[src/rtl/mem_access_unit.sv]
// Load/store unit between the core datapath and a word-addressed synchronous data memory.
// Sub-word stores use read-modify-write; bad accesses complete with fault and never reach memory.
module mem_access_unit #(
    parameter int ADDR_WIDTH = 32
) (
    input  logic                  clk,
    input  logic                  reset,
    input  logic                  start,
    input  logic                  is_store,
    input  logic [2:0]            funct3,
    input  logic [ADDR_WIDTH-1:0] addr,
    input  logic [31:0]           wdata,
    output logic [31:0]           load_data,
    output logic                  done,
    output logic                  fault,
    output logic                  busy,
    output logic [ADDR_WIDTH-1:0] mem_addr,
    output logic [31:0]           mem_wdata,
    output logic                  mem_we,
    input  logic [31:0]           mem_rdata
);

    typedef enum logic [2:0] {
        IDLE    = 3'd0,
        READ    = 3'd1,
        CAPTURE = 3'd2,
        WRITE   = 3'd3,
        DONE    = 3'd4
    } state_t;

    state_t                  state_q;
    logic                    store_q;
    logic [2:0]              funct3_q;
    logic [ADDR_WIDTH-1:0]   addr_q;
    logic [15:0]             wdata_q;
    logic [31:0]             load_data_q;
    logic                    done_q;
    logic                    fault_q;
    logic                    busy_q;
    logic [31:0]             mem_wdata_q;
    logic                    mem_we_q;

    logic                    supported_d;
    logic                    misaligned_d;
    logic                    bad_d;
    logic [7:0]              byte_d;
    logic [15:0]             half_d;
    logic [31:0]             load_ext_d;
    logic [31:0]             merged_d;
    logic [3:0]              lane_sel_d;

    // Classification looks at the live inputs because it is only used on the accepting edge.
    always_comb begin
        supported_d  = 1'b0;
        misaligned_d = 1'b0;
        if (is_store) begin
            supported_d = (funct3 == 3'b000) || (funct3 == 3'b001) || (funct3 == 3'b010);
        end else begin
            supported_d = (funct3 == 3'b000) || (funct3 == 3'b001) || (funct3 == 3'b010)
                       || (funct3 == 3'b100) || (funct3 == 3'b101);
        end
        if (funct3[1:0] == 2'b01) begin
            misaligned_d = addr[0];
        end else if (funct3[1:0] == 2'b10) begin
            misaligned_d = (addr[1:0] != 2'b00);
        end
        bad_d = !supported_d || misaligned_d;
    end

    always_comb begin
        byte_d     = mem_rdata[{addr_q[1:0], 3'b000} +: 8];
        half_d     = addr_q[1] ? mem_rdata[31:16] : mem_rdata[15:0];
        load_ext_d = mem_rdata;
        case (funct3_q)
            3'b000:  load_ext_d = {{24{byte_d[7]}}, byte_d};
            3'b001:  load_ext_d = {{16{half_d[15]}}, half_d};
            3'b100:  load_ext_d = {24'd0, byte_d};
            3'b101:  load_ext_d = {16'd0, half_d};
            default: load_ext_d = mem_rdata;
        endcase
    end

    // Store merge: each byte lane takes store data if selected, else keeps the memory byte.
    generate
        for (genvar gi = 0; gi < 4; gi++) begin : g_lane
            localparam logic [1:0] LANE = 2'(gi);
            assign lane_sel_d[gi] = (funct3_q[1:0] == 2'b00) ? (addr_q[1:0] == LANE)
                                                             : (addr_q[1] == LANE[1]);
            assign merged_d[8*gi +: 8] = !lane_sel_d[gi]          ? mem_rdata[8*gi +: 8] :
                                         (funct3_q[1:0] == 2'b00) ? wdata_q[7:0]
                                                                  : wdata_q[8*(gi%2) +: 8];
        end
    endgenerate

    always_ff @(posedge clk) begin
        if (reset) begin
            state_q     <= IDLE;
            store_q     <= 1'b0;
            funct3_q    <= 3'd0;
            addr_q      <= '0;
            wdata_q     <= 16'd0;
            load_data_q <= 32'd0;
            done_q      <= 1'b0;
            fault_q     <= 1'b0;
            busy_q      <= 1'b0;
            mem_wdata_q <= 32'd0;
            mem_we_q    <= 1'b0;
        end else begin
            done_q   <= 1'b0;
            mem_we_q <= 1'b0;
            case (state_q)
                IDLE: begin
                    if (start) begin
                        store_q  <= is_store;
                        funct3_q <= funct3;
                        addr_q   <= addr;
                        wdata_q  <= wdata[15:0];
                        busy_q   <= 1'b1;
                        fault_q  <= bad_d;
                        if (bad_d) begin
                            state_q <= DONE;
                            done_q  <= 1'b1;
                        end else if (is_store && (funct3 == 3'b010)) begin
                            state_q     <= WRITE;
                            mem_we_q    <= 1'b1;
                            mem_wdata_q <= wdata;
                        end else begin
                            state_q <= READ;
                        end
                    end
                end
                READ: begin
                    state_q <= CAPTURE;
                end
                CAPTURE: begin
                    if (store_q) begin
                        state_q     <= WRITE;
                        mem_we_q    <= 1'b1;
                        mem_wdata_q <= merged_d;
                    end else begin
                        state_q     <= DONE;
                        done_q      <= 1'b1;
                        load_data_q <= load_ext_d;
                    end
                end
                WRITE: begin
                    state_q <= DONE;
                    done_q  <= 1'b1;
                end
                DONE: begin
                    state_q <= IDLE;
                    busy_q  <= 1'b0;
                end
                default: begin
                    state_q <= IDLE;
                    busy_q  <= 1'b0;
                end
            endcase
        end
    end

    assign mem_addr  = {addr_q[ADDR_WIDTH-1:2], 2'b00};
    assign load_data = load_data_q;
    assign done      = done_q;
    assign fault     = fault_q;
    assign busy      = busy_q;
    assign mem_wdata = mem_wdata_q;
    assign mem_we    = mem_we_q;

endmodule

[config.mk]
export PLATFORM = asap7
export DESIGN_NAME = mem_access_unit
export DESIGN_NICKNAME = d
export VERILOG_FILES = /design/src/rtl/mem_access_unit.sv
export SDC_FILE = /design/constraint.sdc
export NUM_CORES = 1
export LEC_CHECK = 0
export ABC_AREA = 1
export BUFFER_PORTS_ARGS = -buffer_cell BUFx4_ASAP7_75t_R
export CELL_PAD_IN_SITES_DETAIL_PLACEMENT = 0
export CELL_PAD_IN_SITES_GLOBAL_PLACEMENT = 1
export CORE_ASPECT_RATIO = 0.5
export CORE_MARGIN = 3
export CORE_UTILIZATION = 35
export CORNER = BC
export CTS_CLUSTER_DIAMETER = 25
export DETAILED_ROUTE_END_ITERATION = 12
export GPL_ROUTABILITY_DRIVEN = 0
export GPL_TIMING_DRIVEN = 0
export HOLD_SLACK_MARGIN = 15.0
export PLACE_DENSITY = 0.71
export SYNTH_ARGS = -nofsm -noshare
export SYNTH_HDL_FRONTEND = slang
export SYNTH_SLANG_ARGS = --single-unit
[constraint.sdc]
# times in ps, capacitances in fF
create_clock -name clk -period 470 [get_ports clk]
set_input_delay 94 -clock clk [delete_from_list [all_inputs] [get_ports clk]]
set_output_delay 94 -clock clk [all_outputs]
set_load 2 [all_outputs]
# == After elaboration in Yosys (flattened, before gate mapping) ==
# Cells that the tools add are included.
# op_classes
muxes,35
bitwise_logic,3
reduce_logical,19
n_eq_ne,19
n_shift,1
# ops
cell,count
$mux W32,4
$pmux W32 S4,1
$pmux W32 S2,1
$mux W8,5
$shiftx A32 B6 Y8,1
$mux W16,1
$mux W1,15
$eq A3 B3 Y1 const B,4
$pmux W3 S4,1
$eq A3 B1 Y1 const B,3
$eq A3 B2 Y1 const B,3
$logic_not A3 Y1,3
$mux W3,3
$ne A2 B2 Y1 const B,4
$eq A2 B2 Y1 const B,3
$reduce_and A2 Y1,3
$logic_or A1 B1 Y1,5
$reduce_and A5 Y1,1
$eq A2 B1 Y1 const B,2
$logic_not A2 Y1,2
$pmux W1 S2,2
$reduce_bool A2 Y1,2
$not A1 Y1,3
$pmux W1 S3,1
4 further kinds,4
# totals
elab_cells,88
in_bits,103
regBits,123
output_inout_bits,100

# == Depth between registers and ports, before layout ==
# Gate-level depths: netlist (run 1).
# depth
word_depth,11
mapped_depth,10
mapped_depth_nobuf,7

# == Worst setup path after synthesis (run 1) ==
# Ideal clock, no wire load.
# synth_timing
path_type,input to register
start,input port reset
end,register mem_wdata_q[0] (netlist: mem_wdata[0])
t_required_ps,454.6
stages,6
setup_time_ps,15.4
slack_ps,240.8
arrival_time_ps,213.8
path_cell_list,BUFx2 -> INVx1 -> BUFx2 -> BUFx2 -> OAI21x1 -> NOR2x2
# synth_lines
element,line_no,source
"start, declared",7,"input logic reset,"
"end signal, assigned",126,mem_wdata_q <= wdata;
"end signal, assigned",139,mem_wdata_q <= merged_d;
"end, declared",40,logic [31:0] mem_wdata_q;

# == Final worst setup path (run 1) ==
# layout_timing
start,register addr_q[21]
end,output port mem_addr[21]
# layout_lines
element,line_no,source
"start, declared",34,logic [ADDR_WIDTH-1:0] addr_q;
"start signal, assigned",116,addr_q <= addr;
"end, declared",17,"output logic [ADDR_WIDTH-1:0] mem_addr,"
# No word-level cell between the ends.

==> reports/summary.txt, run 1 <==
Sw Ratio - 0.2938
Gr usage total - 0.06963
CTS tree - done
DR vias/cell - 6.769
Pins Over Slew Limit - 0
Residual DRC - 0
Comb power frac - 0.241
Buffers added on ports - 199
Rel. slew slack - 0.7614
Via count - 8224
CTS resizes - 0
Setup violators final - 0
Vias in the first global route - 8152
Die span in x - 30.88 um
Syn_area_per_cell - 0.1211 um^2
Setup_tns - 0 ps
Initial DRT Pass Iterations - 4
Die ar. - 569.3 um^2
Status - completed
Cts bufs inserted - 17
N_diodes - 0
Post-CTS Setup Inserts - 0
Lkg Pwr - 92.37 nW
Fillers - 1632
Sequential share of the synthesized area - 0.3312
Die Span Y - 18.44 um
Htree depth - 4
Worst-Skew Late Latency - 61 ps
PD cells - 10010 mW/mm^2
Most common cell after layout, fill and taps aside - BUFx4
Register bit total from synthesis - 123
Tmin final - 232.8 ps
Worst Path Max Fanout - 2
CP endpoint kind - output pin
Routed WL - 3.291 mm
Critical Path AT - 139 ps
CP startpoint - addr_q[21]
I/O pin count - 203
Final period util - 0.4953
First-pass GRT wire length - 4.805 mm
Clk slew on worst S/H paths - 11 ps
Fraction of layout cells with a size suffix above 1 - 0.4622
Post-DP HPWL - 2.842 mm
Most frequent cells in the layout - BUFx4, INVx1, DFFHQNx1
Synth Flop Type - DFFHQNx1
Hold Vio Cnt, Final - 0
Starting Density - 0.3588
P&R area growth vs syn - 28.12%
Hold path start - load_data[24]
Row cnt - 45
Final instance area - 138.8 um^2
Core Box Area - 301.8 um^2
Worst R2R Start - state_q[1]
Routed length per instance - 2.709 um
Unrepaired setup endpoints after global routing - false
P_int - 0.9811 mW
Hold/Removal Path Class - flip-flop to flip-flop
Longest Clk Path Bufs - 2
Grt ovf - 0
CTS Hold Bufs - 0
Clock sinks - 123
Final #Nets - 1216
Antenna viol nets, final - 0
# Max-Cap Violations - 0
Setup CP Type - flip-flop to output pin
Reg power frac - 0.317
Clock power share - 0.442
Worst-margin pin slew - 76.35 ps
Largest net degree at the start of global routing - 17
Cell area after placement - 131.3 um^2
Area of the mapped netlist - 108.3 um^2
Post-synth ARST share - 0
Max Freq - 4296 MHz
Synth warn - 1
Clock skew - 5.745 ps
CTS root buf - BUFx8
Switching power - 0.4082 mW
Critical path required time - 376 ps
Total power - 1.389 mW
Peak supply drop - 2.980 mV
Netlist cell types - 29
Cells after Synth - 894
Initial DRC count - 139
CP Launch Type - flip-flop
-- logic make-up after synthesis --
family	Yosys count	synth area share
AND/OR/NAND/NOR	189	0.1789
AO/OA/AOI/OAI	352	0.3588
buffers and inverters	229	0.1307
flip-flops	123	0.3312
other	1	0.0004039
-- path summary, 6_finish.rpt --
| path | endpoint | slack, ps | cells after the start |
|---|---|---|---|
| max | mem_addr[21] | 237 | 3 |
| min | load_data[24] | 46 | 2 |
| max reg2reg | mem_wdata[6] | 262 | 10 |
| min reg2reg | load_data[24] | 46 | 2 |
-- power groups by stage --
stage	Clock, mW	Sequential (mW)	Combinational (mW)
CTS	0.622	0.440	0.337
detailed placement	0	0.451	0.336
finish	0.615	0.440	0.335
global route	0.638	0.440	0.350
global placement	0	0.451	0.335
floorplan	0	0.449	0.240
-- cell type report --
cell class / instances / area [um^2] / share of cell area
timing repair buffer: 199 / 20.31 / 0.1464
sequential: 123 / 35.87 / 0.2585
clock inverter: 10 / 1.152 / 0.008301
buffer: 91 / 7.917 / 0.05706
clock buffer: 21 / 6.328 / 0.04560
tap: 90 / 2.624 / 0.01891
multi-input combinational: 541 / 58.23 / 0.4197
tie: 2 / 0.08748 / 0.0006305
inverter: 138 / 6.240 / 0.04497
-- sequential cells by signal, indices dropped and copies added (netlist names) --
register,cells
store_q,1
busy,1
addr_q,32
load_data,32
mem_we,1
wdata_q,16
fault,1
done,1
mem_wdata,32
funct3_q,3
state_q,3
-- synth_stat cells, drive strengths merged, types with 2 or more instances --
cell type | n | area [um^2]
OAI21 | 103 | 12.01
AND2 | 45 | 5.103
NOR2 | 87 | 8.894
DFFHQN | 123 | 35.87
OA211 | 3 | 0.3499
NAND2 | 51 | 4.578
OA21 | 119 | 12.15
OAI22 | 3 | 0.4374
INV | 138 | 6.240
AO21 | 46 | 4.024
AOI22 | 2 | 0.2916
AOI211 | 5 | 0.8748
BUF | 91 | 7.917
AND3 | 4 | 0.3499
AOI21 | 66 | 7.698
AOI221 | 5 | 1.021
-- worst max-delay path: stages, from the launching register on --
cell	delay (ps)
DFFHQNx1	36
INVx1	9
BUFx2	14
BUFx4	19
-- through the flow --
stage | hold WS, ps | utilization | std cells | setup slack, ps
after floorplan | 44.06 | - | 895 | 240.8
final | 45.56 | 0.4598 | 1215 | 237.2
after detailed placement | 45.36 | 0.4350 | 1184 | 212.4
after CTS | 45.87 | 0.4598 | 1215 | 233.9
after global placement | 45.33 | 0.4350 | 1184 | 212.0
after global routing | 46.97 | 0.4598 | 1215 | 231.7
-- per-layer routing --
| layer | part of all wire | track usage | wire length, um |
|---|---|---|---|
| M3 | 0.43 | 0.1260 | 1418 |
| M6 | 0 | 0 | 0 |
| M2 | 0.34 | 0.1264 | 1120 |
| M7 | 0 | 0 | 0 |
| M5 | 0.15 | 0.06037 | 483 |
| M4 | 0.082 | 0.03291 | 269 |
Note: power is estimated with default switching activity, not from simulation.
==> inputs of run 2 (changes only) <==
ABC_AREA = 0   (was 1)
PLACE_DENSITY = 0.72   (was 0.71)
clock period = 227 ps   (was 470 ps; I/O delays follow)
==> reports/summary.txt, run 2 <==
Die Span Y - 17.62 um (-4.5%)
Clk slew on worst S/H paths - 10 ps (about the same)
I/O pin count - 203 (unchanged)
CTS tree - done
Grt ovf - 0 (unchanged)
Worst Path Max Fanout - 10 (+8)
Htree depth - 4 (unchanged)
Tmin final - 220.5 ps
Worst-path cell with the longest stage delay - DFFHQNx1
Final instance area - 129.9 um^2 (-6.4%)
Fraction of layout cells with a size suffix above 1 - 0.5634 (+0.1012)
Total power - 3.045 mW (+120%)
Routed WL - 3.331 mm (+1.2%)
Gr usage total - 0.07616 (+0.006531)
Vias in the first global route - 7767 (-4.7%)
Die ar. - 515.0 um^2 (-9.5%)
PD cells - 23440 mW/mm^2 (+130%)
Synth warn - 1 (unchanged)
Final #Nets - 1163 (-4.4%)
DR vias/cell - 7.396 (+9.3%)
Max Freq - 4535 MHz
Synth top area cells - DFFHQNx1, OA211x2, AO21x1
Top cells by count, synth - AO21x1, DFFHQNx1, INVx1
CP cell instances - AND3x1, NAND2x2, OAI22x1, NOR2x2, BUFx6f, AO32x2
Final hold slack - 18.11 ps (-27.46 ps)
Residual DRC - 0 (unchanged)
Netlist cell types - 31 (+6.9%)
Initial DRT Pass Iterations - 4 (unchanged)
Unrepaired setup endpoints after global routing - false
Largest net degree at the start of global routing - 17 (unchanged)
Final worst slack - 6.499 ps (-230.7 ps)
Most common cell after layout, fill and taps aside - BUFx4
Routed length per instance - 2.881 um (+6.4%)
CP endpoint kind - flip-flop
Synth Flop Type - DFFHQNx1
Fillers - 1380 (-15%)
Die span in x - 29.23 um (-5.3%)
Antenna viol nets, final - 0 (unchanged)
Hold/Removal Path Class - input port to flip-flop
R2r setup slk - 6 ps (-256 ps)
Sequential share of the synthesized area - 0.3797 (+0.04851)
Hold Vio Cnt, Final - 0 (unchanged)
Rel. slew slack - 0.7746 (+0.01324)
# Max-Cap Violations - 0 (unchanged)
Critical path required time - 284 ps (-92 ps)
Pins Over Slew Limit - 0 (unchanged)
Final period util - 0.9714
Lkg Pwr - 89.64 nW (-3.0%)
Top Family by Delay on Critical Path - simple AND/OR/NAND/NOR gates
Post-DP HPWL - 2.733 mm (-3.8%)
Row cnt - 42 (-6.7%)
Cells after Synth - 780 (-13%)
Clock skew - 11.29 ps (+5.548 ps)
Buf/Inv on CP - 1 (-2)
Largest stage delay, worst path - 50 ps (+14 ps)
Area of the mapped netlist - 94.46 um^2 (-13%)
Starting Density - 0.3596 (+0.0007464)
Initial DRC count - 198 (+42%)
Syn_area_per_cell - 0.1211 um^2 (about the same)
Register bit total from synthesis - 123 (unchanged)
Setup CP Type - flip-flop to flip-flop
Peak supply drop - 8.128 mV (+170%)
Most frequent cells in the layout - BUFx4, BUFx2, AO21x1, DFFHQNx1, INVx1
Buffers added on ports - 200 (+0.50%)
Longest Clk Path Bufs - 2 (unchanged)
CTS root buf - BUFx8
Post-synth top area share - 0.3797 (+0.04851)
First-pass GRT wire length - 4.719 mm (-1.8%)
Clock sinks - 123 (unchanged)
Worst-Skew Late Latency - 65 ps (+4 ps)
Core Box Area - 262.7 um^2 (-13%)
Cell taking the most area after synthesis - DFFHQNx1
Worst-margin pin slew - 72.11 ps (-4.237 ps)
Status - completed
Worst setup slack after placement - -11.34 ps (-223.8 ps)
N_diodes - 0 (unchanged)
Post-synth ARST share - 0 (unchanged)
Via count - 8550 (+4.0%)
P&R area growth vs syn - 37.55%
Critical Path AT - 277 ps (+139 ps)
Cts bufs inserted - 17 (unchanged)
Setup violators final - 0 (unchanged)
CP Launch Type - flip-flop
Cell area after placement - 117.4 um^2 (-11%)
CTS resizes - 0 (unchanged)
==> run 2: worst paths after layout <==
path / startpoint / end / cells past startpoint
setup / recovery: state_q[0] / mem_wdata[7] / 6
hold / removal: wdata[30] / mem_wdata[30] / 3
hold reg to reg: load_data[9] / load_data[9] / 1
setup reg to reg: state_q[0] / mem_wdata[7] / 6
==> run 2: area by class of cell <==
cell class,instances,area [um^2],share of cell area
Timing Repair Buffer,260,24.79,0.1908
Sequential cell,123,35.87,0.2760
Clock buffer,31,8.194,0.06306
Tie cell,2,0.08748,0.0006732
Multi-Input combinational cell,440,45.88,0.3531
Tap cell,84,2.449,0.01885
Buffer,96,7.407,0.05700
Inverter,120,5.263,0.04051
==> run 2: kinds of logic after synthesis <==
group           synth area share
compound gates            0.3939
buf+inv                   0.1341
flops                     0.3797
other cells            0.0004630
simple gates             0.09184
==> run 2: worst reg2reg max path: cells and delay by family, from the launching register on <==
| family | cells | stage delay, ps |
|---|---|---|
| compound gates | 2 | 65 |
| flops | 1 | 50 |
| simple gates | 3 | 82 |
| buf+inv | 1 | 24 |
==> run 2: power by group <==
part	internal, mW	leakage (nW)	switching, mW
sequential	0.897	20.0	0.0265
clock	1.02	8.09	0.404
combinational	0.373	61.5	0.324
total	2.29	89.6	0.755
==> run 2: what timing repair did <==
action                    in CTS  in global routing
hold buffers                  60                  0
hold endpoints to repair      60                  0
setup buffers                  0                  0
==> run 2: layer usage <==
layer  track usage  wire (um)
M7               0          0
M5         0.05543        399
M3          0.1376       1399
M6               0          0
M4         0.03020        335
M2          0.1530       1196
==> run 2: through the flow <==
step | setup TNS (ps) | util | instances
after floorplan | 0 | - | 781
after global placement | -184.7 | 0.4468 | 1065
after detailed placement | -166.1 | 0.4468 | 1065
after CTS | 0 | 0.4946 | 1156
after global routing | 0 | 0.4946 | 1156
final | 0 | 0.4946 | 1156
